--- config.mk ---
export PLATFORM = ihp-sg13g2
export DESIGN_NAME = dmem_arbiter
export DESIGN_NICKNAME = d
export VERILOG_FILES = /design/src/rtl/dmem_arbiter.sv
export SDC_FILE = /design/constraint.sdc
export NUM_CORES = 1
export LEC_CHECK = 0
export ABC_AREA = 1
export ABC_CLOCK_PERIOD_IN_PS = 2630
export BUFFER_PORTS_ARGS = -buffer_cell sg13g2_buf_4
export CAP_MARGIN = 30
export CORE_ASPECT_RATIO = 0.7
export CORE_UTILIZATION = 29
export CTS_CLUSTER_DIAMETER = 120
export DETAILED_ROUTE_END_ITERATION = 7
export PLACE_DENSITY_LB_ADDON = 0.15
export SLEW_MARGIN = 5
export SYNTH_ARGS = -nofsm -noshare
export SYNTH_HDL_FRONTEND = slang
export SYNTH_SLANG_ARGS = --single-unit
--- constraint.sdc ---
create_clock -name clk -period 2.63 [get_ports clk]
set_clock_uncertainty 0.15 [all_clocks]
set_input_delay 0.3945 -clock clk [delete_from_list [all_inputs] [get_ports clk]]
set_output_delay 0.3945 -clock clk [all_outputs]
set_load 0.02 [all_outputs]
--- src/rtl/dmem_arbiter.sv ---
// Shares the data-memory port between the core and a debug/DMA requester; core wins by default,
// debug is force-granted after MAX_WAIT blocked cycles, and dbg_halt hands debug exclusive use.
module dmem_arbiter #(
    parameter int ADDR_W   = 32,
    parameter int DATA_W   = 32,
    parameter int MAX_WAIT = 8
) (
    input  logic              clk,
    input  logic              reset,
    input  logic              cpu_req,
    input  logic              cpu_we,
    input  logic [ADDR_W-1:0] cpu_addr,
    input  logic [DATA_W-1:0] cpu_wdata,
    input  logic [2:0]        cpu_funct3,
    output logic [DATA_W-1:0] cpu_rdata,
    output logic              cpu_stall,
    input  logic              dbg_halt,
    input  logic              dbg_valid,
    output logic              dbg_ready,
    input  logic              dbg_we,
    input  logic [ADDR_W-1:0] dbg_addr,
    input  logic [DATA_W-1:0] dbg_wdata,
    input  logic [2:0]        dbg_funct3,
    output logic              dbg_rvalid,
    input  logic              dbg_rready,
    output logic [DATA_W-1:0] dbg_rdata,
    output logic              mem_we,
    output logic [ADDR_W-1:0] mem_a,
    output logic [DATA_W-1:0] mem_wd,
    output logic [2:0]        mem_funct3,
    input  logic [DATA_W-1:0] mem_rd
);

    localparam int CNT_W = $clog2(MAX_WAIT + 1);
    localparam logic [CNT_W-1:0] CNT_MAX = CNT_W'(MAX_WAIT);

    typedef enum logic {ARB = 1'b0, RESP = 1'b1} state_t;

    state_t            state_q, state_d;
    logic [CNT_W-1:0]  wait_cnt_q, wait_cnt_d;
    logic              rvalid_q, rvalid_d;
    logic [DATA_W-1:0] rdata_q, rdata_d;

    logic starve;
    logic grant_dbg;

    always_ff @(posedge clk or posedge reset) begin
        if (reset) begin
            state_q    <= ARB;
            wait_cnt_q <= '0;
            rvalid_q   <= 1'b0;
            rdata_q    <= '0;
        end else begin
            state_q    <= state_d;
            wait_cnt_q <= wait_cnt_d;
            rvalid_q   <= rvalid_d;
            rdata_q    <= rdata_d;
        end
    end

    always_comb begin
        state_d    = state_q;
        rvalid_d   = rvalid_q;
        rdata_d    = rdata_q;
        wait_cnt_d = '0;
        case (state_q)
            ARB: begin
                if (grant_dbg) begin
                    state_d  = RESP;
                    rvalid_d = 1'b1;
                    rdata_d  = dbg_we ? '0 : mem_rd;
                end else if (dbg_valid) begin
                    wait_cnt_d = (wait_cnt_q >= CNT_MAX) ? CNT_MAX : wait_cnt_q + 1'b1;
                end
            end
            RESP: begin
                if (dbg_rready) begin
                    state_d  = ARB;
                    rvalid_d = 1'b0;
                end
            end
            default: state_d = ARB;
        endcase
    end

    always_comb begin
        starve    = (wait_cnt_q >= CNT_MAX);
        grant_dbg = (state_q == ARB) && dbg_valid && (dbg_halt || !cpu_req || starve);
        dbg_ready = grant_dbg;
        // A stalled core store must never reach memory, including while in RESP under halt.
        if (grant_dbg) begin
            mem_we     = dbg_we & ~reset;
            mem_a      = dbg_addr;
            mem_wd     = dbg_wdata;
            mem_funct3 = dbg_funct3;
        end else begin
            mem_we     = cpu_req & cpu_we & ~dbg_halt & ~reset;
            mem_a      = cpu_addr;
            mem_wd     = cpu_wdata;
            mem_funct3 = cpu_funct3;
        end
        cpu_stall  = dbg_halt | (cpu_req & grant_dbg);
        cpu_rdata  = mem_rd;
        dbg_rvalid = rvalid_q;
        dbg_rdata  = rdata_q;
    end

endmodule

==> out/summary.txt <==
Syn Area/Cell - 13.2 µm²
Slew headroom - 0.909
DPL Wire Length - 17400 µm
Tot Pwr - 2.12 mW
Synth Cell Area - 0.00556 mm²
Critical path capture point type - output port
Final hold vios - 0
Final setup viols - 0
CP Max Fanout - 8
TritonCTS clock tree - done
Routed Metal4 length - 162 µm
Core Region - 0.0187 mm²
Fillcell total - 1119
Clock-pin slew on the worst setup and hold paths - 0.03 ns
Iteration-0 DRC Markers - 139
# H-tree levels - 3
Crit path time final - 2.07 ns
Hold Path Class - reg -> reg
IO Count - 309
Max-fanout violation count - 0
Die X-Extent - 201 µm
First-pass GRT wire length - 26200 µm
Row Count - 30
Die H - 151 µm
Worst-Skew Late Latency - 0.16 ns
Diodes inserted - 0
Clock tree buffer depth - 2
FMAX - 484 MHz
Ys Warns - 1
GRT overflow - 0
Vias - 3423
Final core utilization - 0.512
Synth Net Count - 597
Setup TNS - 0 ns
WL Metal2 - 10100 µm
WL Metal3 - 8630 µm
GRT Util Overall - 0.0776
DRC viols - 0
Maximum capacitance violations - 0
Die ar. - 0.0303 mm²
Total CTS buffers - 9
Setup Crit Path Kind - in -> out
Fin crit share - 0.785
Drt pass-1 iters - 4
Total Nets Final - 901
Sequential area share after synthesis - 0.335
Synth cell types - 18
Ratio of cells with drive above 1 in the final layout - 0.539
Root buf cell - buf_8
CTS Hold Buffers Added - 0
Power per cell area - 221 mW/mm²
Starting density of the core - 0.297
Largest net degree at the start of global routing - 9
Post-CTS Setup Bufs - 0
Post-DRT Antenna Nets - 0
RSZ-0062 raised after global routing - false
Initial antenna violation count - 0
Least-Margin Pin Slew - 0.228 ns
Sink Count - 38
DR vias/cell - 4.71
TAP cells - 0
Total wire length - 18900 µm
Yosys reg bits - 38
RePlAce Congestion - 0.587
Startpoint types - input port
Mapped Cells - 423
Max IR drop VDD - 4250 µV
IO Port Bufs - 308
Status - finished clean
Post-cts resize count - 0
Crit path DAT - 1.52 ns
Worst EP required - 2.09 ns
Leak - 664 nW
Area Overhead vs Synth - 72.2%
Number of global-route vias before repair - 3661
Wire per inst - 26.1 µm
Slew Viols, Final - 0
-- critical path: stages --
cell and delay (ns):
buf_4 0.06, inv_4 0.03, nand3_1 0.15, nand2_2 0.10, buf_1 0.15, buf_2 0.16
buf_1 0.20, nand2_2 0.07, o21ai_1 0.06, buf_4 0.14
-- metrics by stage --
stage          instances  setup slack (ns)  area [µm²]  hold slack [ns]
2_1_floorplan        423             0.805        5560           0.0954
3_3_place_gp         716             0.613        9360            0.104
3_5_place_dp         716             0.571        9360            0.115
4_1_cts              727             0.566        9580            0.121
5_1_grt              727             0.442        9580            0.142
6_report             727             0.565        9580            0.120
-- sequential cells by signal, summed over array words and instances, names as in the netlist --
name	cells
dbg_rdata	32
wait_cnt_q	4
dbg_rvalid	1
state_q	1
-- cell families after synthesis --
kind of cell / after synthesis / share of synthesized area
DFF: 38 / 0.335
buffers and inverters: 134 / 0.254
and+or+nand+nor: 149 / 0.244
AOI/OAI and AO/OA: 101 / 0.165
xor gates and xnor gates: 1 / 0.00261
-- synthesized netlist by cell type (all sizes together) --
master / n / area, µm²
buf: 58 / 992
dfrbpq: 38 / 1860
nor2b: 2 / 21.8
nand2: 138 / 1260
inv: 76 / 421
nand3: 3 / 27.2
o21ai: 101 / 916
nand2b: 1 / 9.07
nor2: 3 / 21.8
xnor2: 1 / 14.5
nor3: 2 / 18.1
-- power by group --
part	total [mW]	switching (mW)	internal, mW
clock	0.405	0.151	0.253
combinational	0.780	0.376	0.404
sequential	0.930	0.0340	0.896
-- layout by cell type (no fill, tap or decap), drive strengths merged --
cell type / instances
buf: 360
dfrbpq: 38
inv: 78
nand2: 138
nand2b: 1
nand3: 3
nor2: 3
nor2b: 2
nor3: 2
o21ai: 101
xnor2: 1
-- routing by layer --
metal | vias to the layer above | GRT usage | part of all wire
Metal1 | 1895 | - | -
Metal5 | - | 0 | 0
Metal4 | 0 | 0 | 0.0086
Metal2 | 1500 | 0.182 | 0.54
Metal3 | 28 | 0.133 | 0.46
-- layout make-up --
type	instances	area (µm²)	area share
Clock buffer	9	212	0.0222
Clock inverter	2	10.9	0.00114
Inverter	76	421	0.0439
Multi-Input combinational cell	251	2290	0.239
Sequential cell	38	1860	0.194
Timing Repair Buffer	351	4780	0.500
-- final timing paths --
path	from	endpoint	slack, ns	depth (start not counted)
hold / removal	wait_cnt_q[0]$_DFF_PP0_	wait_cnt_q[0]$_DFF_PP0_	0.12	1
min in group asynchronous	reset	dbg_rdata[26]$_DFFE_PP0P_	0.42	2
setup / recovery	dbg_halt	mem_a[24]	0.56	10
hold reg to reg	wait_cnt_q[0]$_DFF_PP0_	wait_cnt_q[0]$_DFF_PP0_	0.12	1
max in group asynchronous	reset	dbg_rdata[2]$_DFFE_PP0P_	1.14	5
setup reg to reg	wait_cnt_q[3]$_DFF_PP0_	dbg_rdata[16]$_DFFE_PP0P_	0.90	10
Note: power is estimated with default switching activity, not from simulation.
